## config.mk

```make
export PLATFORM = asap7
export DESIGN_NAME = eb_credit_tx
export DESIGN_NICKNAME = d
export VERILOG_FILES = /design/src/rtl/eb_pkg.sv /design/src/rtl/eb_credit_cnt.sv /design/src/rtl/eb_credit_tx.sv
export SDC_FILE = /design/constraint.sdc
export NUM_CORES = 1
export LEC_CHECK = 0
export ABC_AREA = 1
export BUFFER_PORTS_ARGS = -buffer_cell BUFx2_ASAP7_75t_R
export CAP_MARGIN = 5
export CORE_UTILIZATION = 38
export CORNER = TC
export CTS_BUF_LIST = BUFx8_ASAP7_75t_R
export DETAILED_ROUTE_END_ITERATION = 10
export PLACE_DENSITY_LB_ADDON = 0.25
export SLEW_MARGIN = 25
export SYNTH_ARGS = -nofsm -noshare
export SYNTH_HDL_FRONTEND = slang
export SYNTH_SLANG_ARGS = --single-unit
```

## constraint.sdc

```tcl
# times in ps, capacitances in fF
create_clock -name clk -period 680 [get_ports clk]
set_input_delay 68 -clock clk [delete_from_list [all_inputs] [get_ports clk]]
set_output_delay 68 -clock clk [all_outputs]
set_load 3 [all_outputs]
```

## src/rtl/eb_pkg.sv

```systemverilog
// Shared helpers for the elastic-buffer credit link.
package eb_pkg;

  // Constant-evaluable ceil(log2(value)); returns 0 for value <= 1.
  function automatic int eb_clog2(input int value);
    int result;
    result = 0;
    for (int i = 0; i < 31; i++) begin
      if ((1 << i) < value) result = i + 1;
    end
    return result;
  endfunction

  // Counter width able to hold 0..credits inclusive.
  function automatic int eb_credit_width(input int credits);
    return eb_clog2(credits + 1);
  endfunction

endpackage

```

## src/rtl/eb_credit_cnt.sv

```systemverilog
// Up/down credit counter: starts full, saturates at INIT, flags a sticky overflow.
module eb_credit_cnt
  import eb_pkg::*;
#(
  parameter int INIT = 4,
  localparam int CW = eb_credit_width(INIT)
) (
  input  logic          clk,
  input  logic          reset_n,
  input  logic          inc,
  input  logic          dec,
  output logic [CW-1:0] cnt,
  output logic          zero,
  output logic          full,
  output logic          ovf
);

  localparam logic [CW-1:0] INIT_VAL = CW'(INIT);

  assign zero = (cnt == '0);
  assign full = (cnt == INIT_VAL);

  always_ff @(posedge clk or negedge reset_n) begin
    if (!reset_n) begin
      cnt <= INIT_VAL;
      ovf <= 1'b0;
    end else begin
      if (inc && !dec) begin
        // A return while already full means the remote side lost track; hold and flag.
        if (full) ovf <= 1'b1;
        else      cnt <= cnt + 1'b1;
      end else if (dec && !inc && !zero) begin
        cnt <= cnt - 1'b1;
      end
    end
  end

endmodule

```

## src/rtl/eb_credit_tx.sv

```systemverilog
// Credit-flow-controlled transmitter: req/ack upstream, valid-only registered downstream.
module eb_credit_tx
  import eb_pkg::*;
#(
  parameter int WIDTH = 32,
  parameter int CREDITS = 4,
  localparam int CW = eb_credit_width(CREDITS)
) (
  input  logic             clk,
  input  logic             reset_n,
  input  logic             t_req,
  output logic             t_ack,
  input  logic [WIDTH-1:0] t_data,
  output logic             o_valid,
  output logic [WIDTH-1:0] o_data,
  input  logic             cr_ret,
  output logic [CW-1:0]    credit_cnt,
  output logic             idle,
  output logic             err_ovf
);

  logic acc;
  logic cnt_zero;
  logic cnt_full;

  eb_credit_cnt #(
    .INIT (CREDITS)
  ) u_credit_cnt (
    .clk     (clk),
    .reset_n (reset_n),
    .inc     (cr_ret),
    .dec     (acc),
    .cnt     (credit_cnt),
    .zero    (cnt_zero),
    .full    (cnt_full),
    .ovf     (err_ovf)
  );

  // Ack comes only from the registered count, so a same-cycle return cannot raise it.
  assign t_ack = !cnt_zero;
  assign acc   = t_req && t_ack;
  assign idle  = cnt_full && !o_valid;

  always_ff @(posedge clk or negedge reset_n) begin
    if (!reset_n) begin
      o_valid <= 1'b0;
      o_data  <= '0;
    end else begin
      o_valid <= acc;
      if (acc) o_data <= t_data;
    end
  end

endmodule

```

==> flow_summary.yaml, run 1 <==
critical_path:
  required_ps: 612
  path_cells: "NAND2x1, NOR2x1, AND2x2, BUFx2"
  crit_family: "simple AND/OR/NAND/NOR gates"
  crit_slowest_cell: "DFFASRHQNx1"
  worst-path-max-fanout: 6
  reg2reg_from: "u_credit_cnt.cnt[0]"
  critPathLaunchType: "flip-flop"
  critical_path_class: "flip-flop to output pin"
  slowest_delay_ps: 81
  arrival_ps: 243
  r2r_end: "o_data[22]"
  worst-r2r-cell-count: 6
  worst_setup_path_end_kind: "output pin"
  rrSetupSlack_ps: 371
  critical_path_buf_inv_count: 1
clocking:
  cts_inserted_buffers: 5
  clock_path_buffers: 2
  ctsResizeCount: 0
  hold_buffers: 0
  insertion_delay_ps: 47
  post_cts.repair.setup_buffers: 0
  clock-sinks: 37
  cts_tree: "built"
  cts_root_buffer: "BUFx8"
  cts.clk_slew.worst_paths_ps: 16
  h-tree-depth: 2
floorplanning:
  dieArea_um2: 102
  core_area_um2: 63.0
  die_w_um: 10.1
  num_rows: 29
  die_h_um: 10.1
  ios: 75
  start_util_pct: 39.4
placed_design:
  placed_cells_incl_taps: 336
  place_congestion: 0.534
  portBuffers: 74
  dp_hpwl_um: 358
route:
  route.layer.m2.wl_um: 170
  routed-via-count: 1766
  ant_nets: 0
  wl_m4_um: 70
  drt_iter0_drc: 16
  wl_per_cell_um: 1.38
  wirelength_um: 473
  dr_wl_m3_um: 195
  drt-vias-per-instance: 5.13
  drc: 0
  firstDrtPassIters: 3
timing:
  worstMarginPinSlew_ps: 168
  hold_viol: 0
  slew_violations: 0
  grt_setup_unrepaired: "false"
  fin_tns_setup_ps: 0
  fin_crit_sh_pct: 45.7
  clock_skew_ps: 2.30
  max_freq_mhz: 3220
  fin_crit_ps: 311
  relSlewSlack_pct: 47.6
  setup_viol: 0
flow_run:
  maxCapViolations: 0
power_and_ir_drop:
  peakVddDrop_v: 0.00193
  power_switching_w: 0.000146
  clkPwrFrac_pct: 13.7
  p_int_w: 0.000215
  power.switching_fraction_pct: 40.5
  power.leakage_nw: 20.4
  cellPowerDensity_nw_per_um2: 10600
  power.share.sequential_pct: 38.0
  comb_power_share_pct: 48.3
  fin_total_pwr_w: 0.000361
yosys:
  yosysSeqAreaShare_pct: 56.5
  postSynthCellCount: 172
  yosys_warnings: 1
  syn-cell-area_um2: 24.8
  synth.distinct_cells: 18
  avgSynthCellArea_um2: 0.144
  synth-seq-cells: 37
final_layout:
  post-route-util_pct: 54.1
  layout-drive-gt1-share_pct: 31.8
  n_antenna_cell: 0
  layout_common_cells: "BUFx2, INVx1, DFFASRHQNx1, TIEHIx1, NOR2x1"
  final_cells: 344
  final_nets: 321
  syn2layout_area_growth_pct: 37.3
  final_common_cell: "BUFx2"
min_path:
  worstHoldStart: "t_data[25]"
  holdCritPathClass: "input pin to flip-flop"
  min_path_cells: 2
  min_to: "o_data[25]"
global_route:
  grt_max_degree: 40
  grt_overflow_total: 0
  grt_pass1_vias: 1855
  grt_pass1_wl_um: 797
  grt.total_usage_pct: 6.13
outcome:
  status: "finished clean"
==> through the flow <==
step | setup WS [ps] | cell area, um2 | hold slack, ps
final | 369 | 34.1 | 40.8
after CTS | 367 | 34.1 | 39.9
after global placement | 310 | 32.7 | 67.3
after detailed placement | 374 | 33.0 | 67.4
after floorplan | 448 | 26.4 | 41.3
after global routing | 357 | 34.1 | 38.3
==> worst reg2reg max path, delay by kind of cell, from the launching register on <==
kind | cells | stage delay [ps]
DFF | 1 | 81
and+or+nand+nor | 2 | 67
AOI/OAI and AO/OA | 2 | 59
buffers and inverters | 2 | 97
==> registers in the layout (all words and copies together), names as in the netlist <==
| name | cells |
|---|---|
| o_data | 32 |
| o_valid | 1 |
| u_credit_cnt.cnt | 3 |
| u_credit_cnt.ovf | 1 |
==> per-layer routing <==
| layer | up-vias | part of all wire [%] | global-route usage (%) |
|---|---|---|---|
| M7 | - | 0 | 0 |
| M6 | 0 | 0 | 0 |
| M5 | 0 | 7.6 | 3.09 |
| M4 | 36 | 15 | 3.65 |
| M3 | 124 | 41 | 11.2 |
| M2 | 905 | 36 | 12.5 |
| M1 | 701 | - | - |
==> synth_stat cells, drive strengths merged <==
cell	n	area (um2)
OR5	1	0.117
DFFASRHQN	37	14.0
INV	40	1.76
TIEHI	1	0.0437
NAND3	2	0.321
AOI21	3	0.350
BUF	7	0.860
AO21	33	2.89
NOR2	34	2.97
OAI21	4	0.467
AND2	3	0.262
NAND2	5	0.437
XOR2	2	0.321
==> worst max-delay path by stage <==
| stage | slack (ps) | end | depth (start not counted) | from |
|---|---|---|---|---|
| 6_report | 369 | idle | 4 | u_credit_cnt.cnt[0] |
| 5_1_grt | 357 | o_data[29] | 6 | u_credit_cnt.cnt[0] |
| 4_1_cts | 367 | idle | 4 | u_credit_cnt.cnt[0] |
| 3_5_place_dp | 374 | o_data[27] | 6 | u_credit_cnt.cnt[0] |
| 3_3_place_gp | 310 | o_data[29] | 5 | u_credit_cnt.cnt[0] |
| 2_1_floorplan | 448 | idle | 3 | u_credit_cnt.cnt[0] |
==> power by group through the flow <==
| stage | clock (W) | sequential [W] | combinational [W] |
|---|---|---|---|
| detailed placement | 0 | 0.000139 | 0.000176 |
| floorplan | 0 | 0.000135 | 0.000131 |
| finish | 0.0000494 | 0.000137 | 0.000175 |
| CTS | 0.0000508 | 0.000138 | 0.000177 |
| global placement | 0 | 0.000138 | 0.000172 |
| global route | 0.0000531 | 0.000140 | 0.000184 |
==> logic make-up after synthesis <==
group	count (synthesis)	synth area share, %
buffers and inverters	47	10.6
and+or+nand+nor	45	16.6
AOI/OAI and AO/OA	40	14.9
DFF	37	56.5
xor gates and xnor gates	2	1.29
other	1	0.176
==> area by class of cell <==
| class | count | area (um2) |
|---|---|---|
| clock buffer | 5 | 0.875 |
| clock inverter | 3 | 0.204 |
| fill | 376 | 28.9 |
| inverter | 40 | 1.76 |
| multi-input combinational | 87 | 8.14 |
| sequential | 37 | 14.0 |
| tap | 58 | 1.69 |
| tie | 37 | 1.62 |
| timing repair buffer | 77 | 5.77 |
(Power assumes the default switching activity.)
==> run 2: changes to the inputs <==
==> constraint.sdc (replaced) <==
# times in ps, capacitances in fF
create_clock -name clk -period 255 [get_ports clk]
set_input_delay 25.5 -clock clk [delete_from_list [all_inputs] [get_ports clk]]
set_output_delay 25.5 -clock clk [all_outputs]
set_load 3 [all_outputs]
==> flow_summary.yaml, run 2 (synthesized netlist as in run 1, its figures left out) <==
global_route:
  grt_pass1_wl_um: 766
  grt_pass1_vias: 1790
  grt_max_degree: 45
  grt.total_usage_pct: 5.78
  grt_overflow_total: 0
flow_run:
  maxCapViolations: 0
clocking:
  cts_root_buffer: "BUFx8"
  cts.clk_slew.worst_paths_ps: 14
  h-tree-depth: 2
  clock_path_buffers: 2
  cts_tree: "built"
  clock-sinks: 37
  cts_inserted_buffers: 5
  insertion_delay_ps: 46
timing:
  fin_tns_setup_ps: 0
  max_freq_mhz: 4110
  setup_viol: 0
  timing.hold.ws_ps: 0.931
  setup_ws_ps: 11.5
  hold_viol: 0
  grt_setup_unrepaired: "false"
  slew_violations: 0
  fin_crit_ps: 243
  clock_skew_ps: 1.78
  worstMarginPinSlew_ps: 112
  relSlewSlack_pct: 64.9
  fin_crit_sh_pct: 95.5
critical_path:
  critPathLaunchType: "flip-flop"
  r2r_end: "o_data[9]"
  required_ps: 295
  critical_path_class: "flip-flop to flip-flop"
  slowest_delay_ps: 80
  arrival_ps: 284
  critical_path_buf_inv_count: 1
  worst_setup_path_end_kind: "flip-flop"
  rrSetupSlack_ps: 12
  path_cells: "AND2x2, AOI21x1, BUFx6f, NOR2x1, AO21x1"
  crit_family: "flip-flops"
  crit_slowest_cell: "DFFASRHQNx1"
  reg2reg_from: "u_credit_cnt.cnt[1]"
  worst-r2r-cell-count: 5
  worst-path-max-fanout: 44
route:
  ant_nets: 0
  wirelength_um: 466
  firstDrtPassIters: 3
  routed-via-count: 1832
  wl_m4_um: 54
  route.layer.m2.wl_um: 175
  wl_per_cell_um: 1.26
  drt-vias-per-instance: 4.94
  dr_wl_m3_um: 210
  drc: 0
  drt_iter0_drc: 26
floorplanning:
  start_util_pct: 39.4
  die_w_um: 10.1
  die_h_um: 10.1
  ios: 75
  num_rows: 29
  dieArea_um2: 102
  core_area_um2: 63.0
final_layout:
  largest_register_ffs: 32
  regMostFlops: "o_data"
  n_antenna_cell: 0
  final_nets: 349
  syn2layout_area_growth_pct: 45.7
  layout-drive-gt1-share_pct: 37.7
  fin_area_um2: 36.2
  layout_common_cells: "BUFx2, INVx1, DFFASRHQNx1, TIEHIx1, NOR2x1"
  top_regs: "o_data: 32 flops, u_credit_cnt.cnt: 3 flops"
  final_common_cell: "BUFx2"
placed_design:
  portBuffers: 74
  place_area_um2: 33.0
  dp_hpwl_um: 350
  pre_cts_ws_ps: 25.3
  place_congestion: 0.523
min_path:
  holdCritPathClass: "input pin to flip-flop"
  min_to: "o_data[28]"
  worstHoldStart: "t_data[28]"
  min_path_cells: 2
power_and_ir_drop:
  peakVddDrop_v: 0.00581
  cellPowerDensity_nw_per_um2: 27100
  power.leakage_nw: 22.4
outcome:
  status: "finished clean"
[run 2: cell types whose count changed in the layout (fill, tap and decap cells not counted), sizes merged]
| cell | previous run | this run |
|---|---|---|
| INV | 43 | 41 |
| BUF | 82 | 111 |
[run 2: what timing repair did]
| item | CTS | global route |
|---|---|---|
| hold endpoints to repair | 40 | 6 |
| hold buffers | 19 | 6 |
| setup buffers | 0 | 2 |
| setup endpoints to repair | 1 | 1 |
| resized for setup | 1 | 0 |
| pin swaps | 1 | 1 |
[run 2: metrics by stage]
step                      power [W]  utilization [%]  instances
final                      0.000982             57.4        371
after global routing        0.00102             57.4        371
after CTS                  0.000979             56.5        363
after detailed placement   0.000837             52.4        337
after global placement     0.000835             52.4        337
after floorplan            0.000712                -        208
[run 2: worst max path at each step]
stage / endpoint / startpoint / cells after the start / slack (ps)
global placement: u_credit_cnt.cnt[0] / u_credit_cnt.cnt[1] / 5 / 29
detailed placement: u_credit_cnt.cnt[0] / u_credit_cnt.cnt[1] / 5 / 25
floorplan: u_credit_cnt.cnt[0] / u_credit_cnt.cnt[0] / 5 / 27
CTS: idle / u_credit_cnt.cnt[1] / 4 / 2
finish: o_data[9] / u_credit_cnt.cnt[1] / 5 / 12
global route: o_data[9] / u_credit_cnt.cnt[1] / 5 / 6
[run 2: area by class of cell]
type | count | area, um2
flip-flops and latches | 37 | 14.0
multi-input cells | 87 | 8.19
repair buffers | 105 | 7.80
clock inverters | 1 | 0.0437
tie cells | 37 | 1.62
inverters | 40 | 1.76
clock buffers | 6 | 1.05
fillers | 375 | 26.8
well taps | 58 | 1.69
[run 2: per-layer routing]
metal / vias to the layer above / part of all wire, % / track usage (%)
M7: - / 0 / 0
M6: 0 / 0 / 0
M5: 0 / 5.4 / 2.28
M4: 36 / 12 / 3.49
M3: 98 / 45 / 10.8
M2: 942 / 38 / 12.1
M1: 756 / - / -
[run 2: where the power goes]
| part | leakage, nW | switching (W) | internal (W) |
|---|---|---|---|
| combinational | 14.6 | 0.000265 | 0.000219 |
| sequential | 6.37 | 0.0000686 | 0.000295 |
| clock | 1.46 | 0.0000537 | 0.0000804 |
==> run 3: changes to the inputs <==
--- a/config.mk
+++ b/config.mk
@@ -5,7 +5,6 @@
 export SDC_FILE = /design/constraint.sdc
 export NUM_CORES = 1
 export LEC_CHECK = 0
-export ABC_AREA = 1
 export BUFFER_PORTS_ARGS = -buffer_cell BUFx2_ASAP7_75t_R
 export CAP_MARGIN = 5
 export CORE_UTILIZATION = 38
==> constraint.sdc (replaced) <==
# times in ps, capacitances in fF
create_clock -name clk -period 290 [get_ports clk]
set_input_delay 29 -clock clk [delete_from_list [all_inputs] [get_ports clk]]
set_output_delay 29 -clock clk [all_outputs]
set_load 3 [all_outputs]
==> flow_summary.yaml, run 3 <==
clocking:
  ctsResizeCount: 0
  cts_root_buffer: "BUFx8"
  clock-sinks: 37
  cts_inserted_buffers: 5
  cts.clk_slew.worst_paths_ps: 15
  h-tree-depth: 2
  cts_tree: "built"
  clock_path_buffers: 2
  insertion_delay_ps: 47
yosys:
  synth-compound-area-share_pct: 16.2
  yosys_warnings: 1
  postSynthCellCount: 175
  avgSynthCellArea_um2: 0.146
  synthXorXnorAreaFrac_pct: 0.629
  ys.flop_type: "DFFASRHQNx1"
  yosysSeqAreaShare_pct: 55.0
  synth-seq-cells: 37
  yosys-top-cells-area: "DFFASRHQNx1, AO21x2, AND3x1"
  synth.distinct_cells: 23
  synth-simple-area-share_pct: 15.6
  synth_common_cells: "DFFASRHQNx1, INVx1, AND3x1"
  syn-cell-area_um2: 25.5
  synth_comb_area_leader: "compound AO/OA/AOI/OAI gates"
  synthAdderAreaFrac_pct: 0
  synth_top_area_share_pct: 55.0
  async_flop_share_pct: 100
  yosysTopAreaCell: "DFFASRHQNx1"
global_route:
  grt_use_m2_pct: 14.2
  grt_overflow_total: 0
  grt_use_m3_pct: 12.0
  grt_pass1_vias: 1975
  grt.total_usage_pct: 6.59
  grt_max_degree: 34
  grt_pass1_wl_um: 857
  grt_use_m4_pct: 4.03
  grt-busiest-layer: "M2"
critical_path:
  rrSetupSlack_ps: 37
  worst_setup_path_end_kind: "output pin"
  slowest_delay_ps: 63
  critical_path_class: "flip-flop to output pin"
  critPathLaunchType: "flip-flop"
  arrival_ps: 247
  crit_slowest_cell: "DFFASRHQNx1"
  worst-path-max-fanout: 19
  path_cells: "INVx2, OR3x2, BUFx3, BUFx2"
  worst-r2r-cell-count: 4
  required_ps: 261
timing:
  clock_skew_ps: 2.75
  fin_crit_sh_pct: 95.1
  hold_viol: 0
  fin_tns_setup_ps: 0
  slew_violations: 0
  fin_crit_ps: 276
  max_freq_mhz: 3630
  setup_viol: 0
  grt_setup_unrepaired: "false"
  setup_ws_ps: 14.3
  relSlewSlack_pct: 60.7
  worstMarginPinSlew_ps: 126
final_layout:
  layout_common_cells: "BUFx2, INVx1, DFFASRHQNx1, TIEHIx1, AND3x1"
  syn2layout_area_growth_pct: 35.9
  final_nets: 325
  layout-drive-gt1-share_pct: 43.9
  largest_register_ffs: 32
  n_antenna_cell: 0
  top_regs: "o_data: 32 flops, u_credit_cnt.cnt: 3 flops"
  regMostFlops: "o_data"
  fillers: 398
  final_common_cell: "BUFx2"
floorplanning:
  dieArea_um2: 104
  die_w_um: 10.2
  die_h_um: 10.2
  num_rows: 30
  core_area_um2: 66.0
  start_util_pct: 38.6
  ios: 75
min_path:
  min_path_cells: 2
  holdCritPathClass: "input pin to flip-flop"
route:
  drc: 0
  ant_nets: 0
  drt_iter0_drc: 49
  firstDrtPassIters: 4
  wl_per_cell_um: 1.50
  drt-vias-per-instance: 5.64
  wirelength_um: 525
  routed-via-count: 1970
power_and_ir_drop:
  cellPowerDensity_nw_per_um2: 23600
  peakVddDrop_v: 0.00438
  power.leakage_nw: 22.8
placed_design:
  pre_cts_ws_ps: 24.4
  portBuffers: 74
  dp_hpwl_um: 395
  place_congestion: 0.514
flow_run:
  maxCapViolations: 0
outcome:
  status: "finished clean"
run 3: report_power, final:
part	total (W)	switching, W	internal [W]
logic	0.000428	0.000234	0.000194
registers	0.000273	0.0000238	0.000249
clock network	0.000119	0.0000482	0.0000707
run 3: worst paths after layout:
kind                                     start          endpoint
setup / recovery           u_credit_cnt.cnt[0]             t_ack
hold / removal                       t_data[5]         o_data[5]
setup reg to reg           u_credit_cnt.cnt[0]         o_data[9]
hold reg to reg               u_credit_cnt.ovf  u_credit_cnt.ovf
max in group asynchronous              reset_n        o_data[22]
min in group asynchronous              reset_n         o_data[6]
run 3: what timing repair did:
item / in CTS / in global routing
hold buffers: 1 / 0
setup buffers: 1 / 1
endpoints found under the setup margin: 1 / 1
hold endpoints to repair: 1 / 0
run 3: layer usage:
| metal | up-vias | wire, um | part of all wire, % |
|---|---|---|---|
| M7 | - | 0 | 0 |
| M6 | 0 | 0 | 0 |
| M5 | 0 | 29 | 5.5 |
| M4 | 40 | 75 | 14 |
| M3 | 139 | 230 | 44 |
| M2 | 1043 | 190 | 36 |
| M1 | 748 | - | - |
run 3: layout make-up:
cell class              count  area [um2]  share of cell area [%]
multi-input cells          86        8.27                    23.8
clock inverters             1      0.0437                   0.126
inverters                  40        1.85                    5.34
repair buffers             82        6.08                    17.5
clock buffers               6        1.05                    3.03
tie cells                  37        1.62                    4.67
flip-flops and latches     37        14.0                    40.4
well taps                  60        1.75                    5.04
run 3: cell families (layout without fill, tap and decap cells):
family	after synthesis	count (layout)
buffers and inverters	51	129
and+or+nand+nor	44	44
AOI/OAI and AO/OA	41	41
DFF	37	37
other	1	37
xor gates and xnor gates	1	1
run 3: critical path: cells and delay by family, from the launching register on:
kind,cells,cell delay (ps)
simple gates,1,44
buf+inv,3,89
flops,1,63
run 3: metrics by stage:
| step | power [W] | cells | cell area (um2) | utilization [%] | hold slack [ps] |
|---|---|---|---|---|---|
| 6_report | 0.000820 | 349 | 34.7 | 52.5 | 5.40 |
| 3_5_place_dp | 0.000700 | 339 | 33.3 | 50.5 | 51.4 |
| 5_1_grt | 0.000851 | 349 | 34.7 | 52.5 | 4.22 |
| 4_1_cts | 0.000822 | 348 | 34.6 | 52.4 | 5.00 |
| 2_1_floorplan | 0.000607 | 211 | 27.1 | - | 2.33 |
| 3_3_place_gp | 0.000698 | 339 | 33.3 | 50.5 | 51.1 |
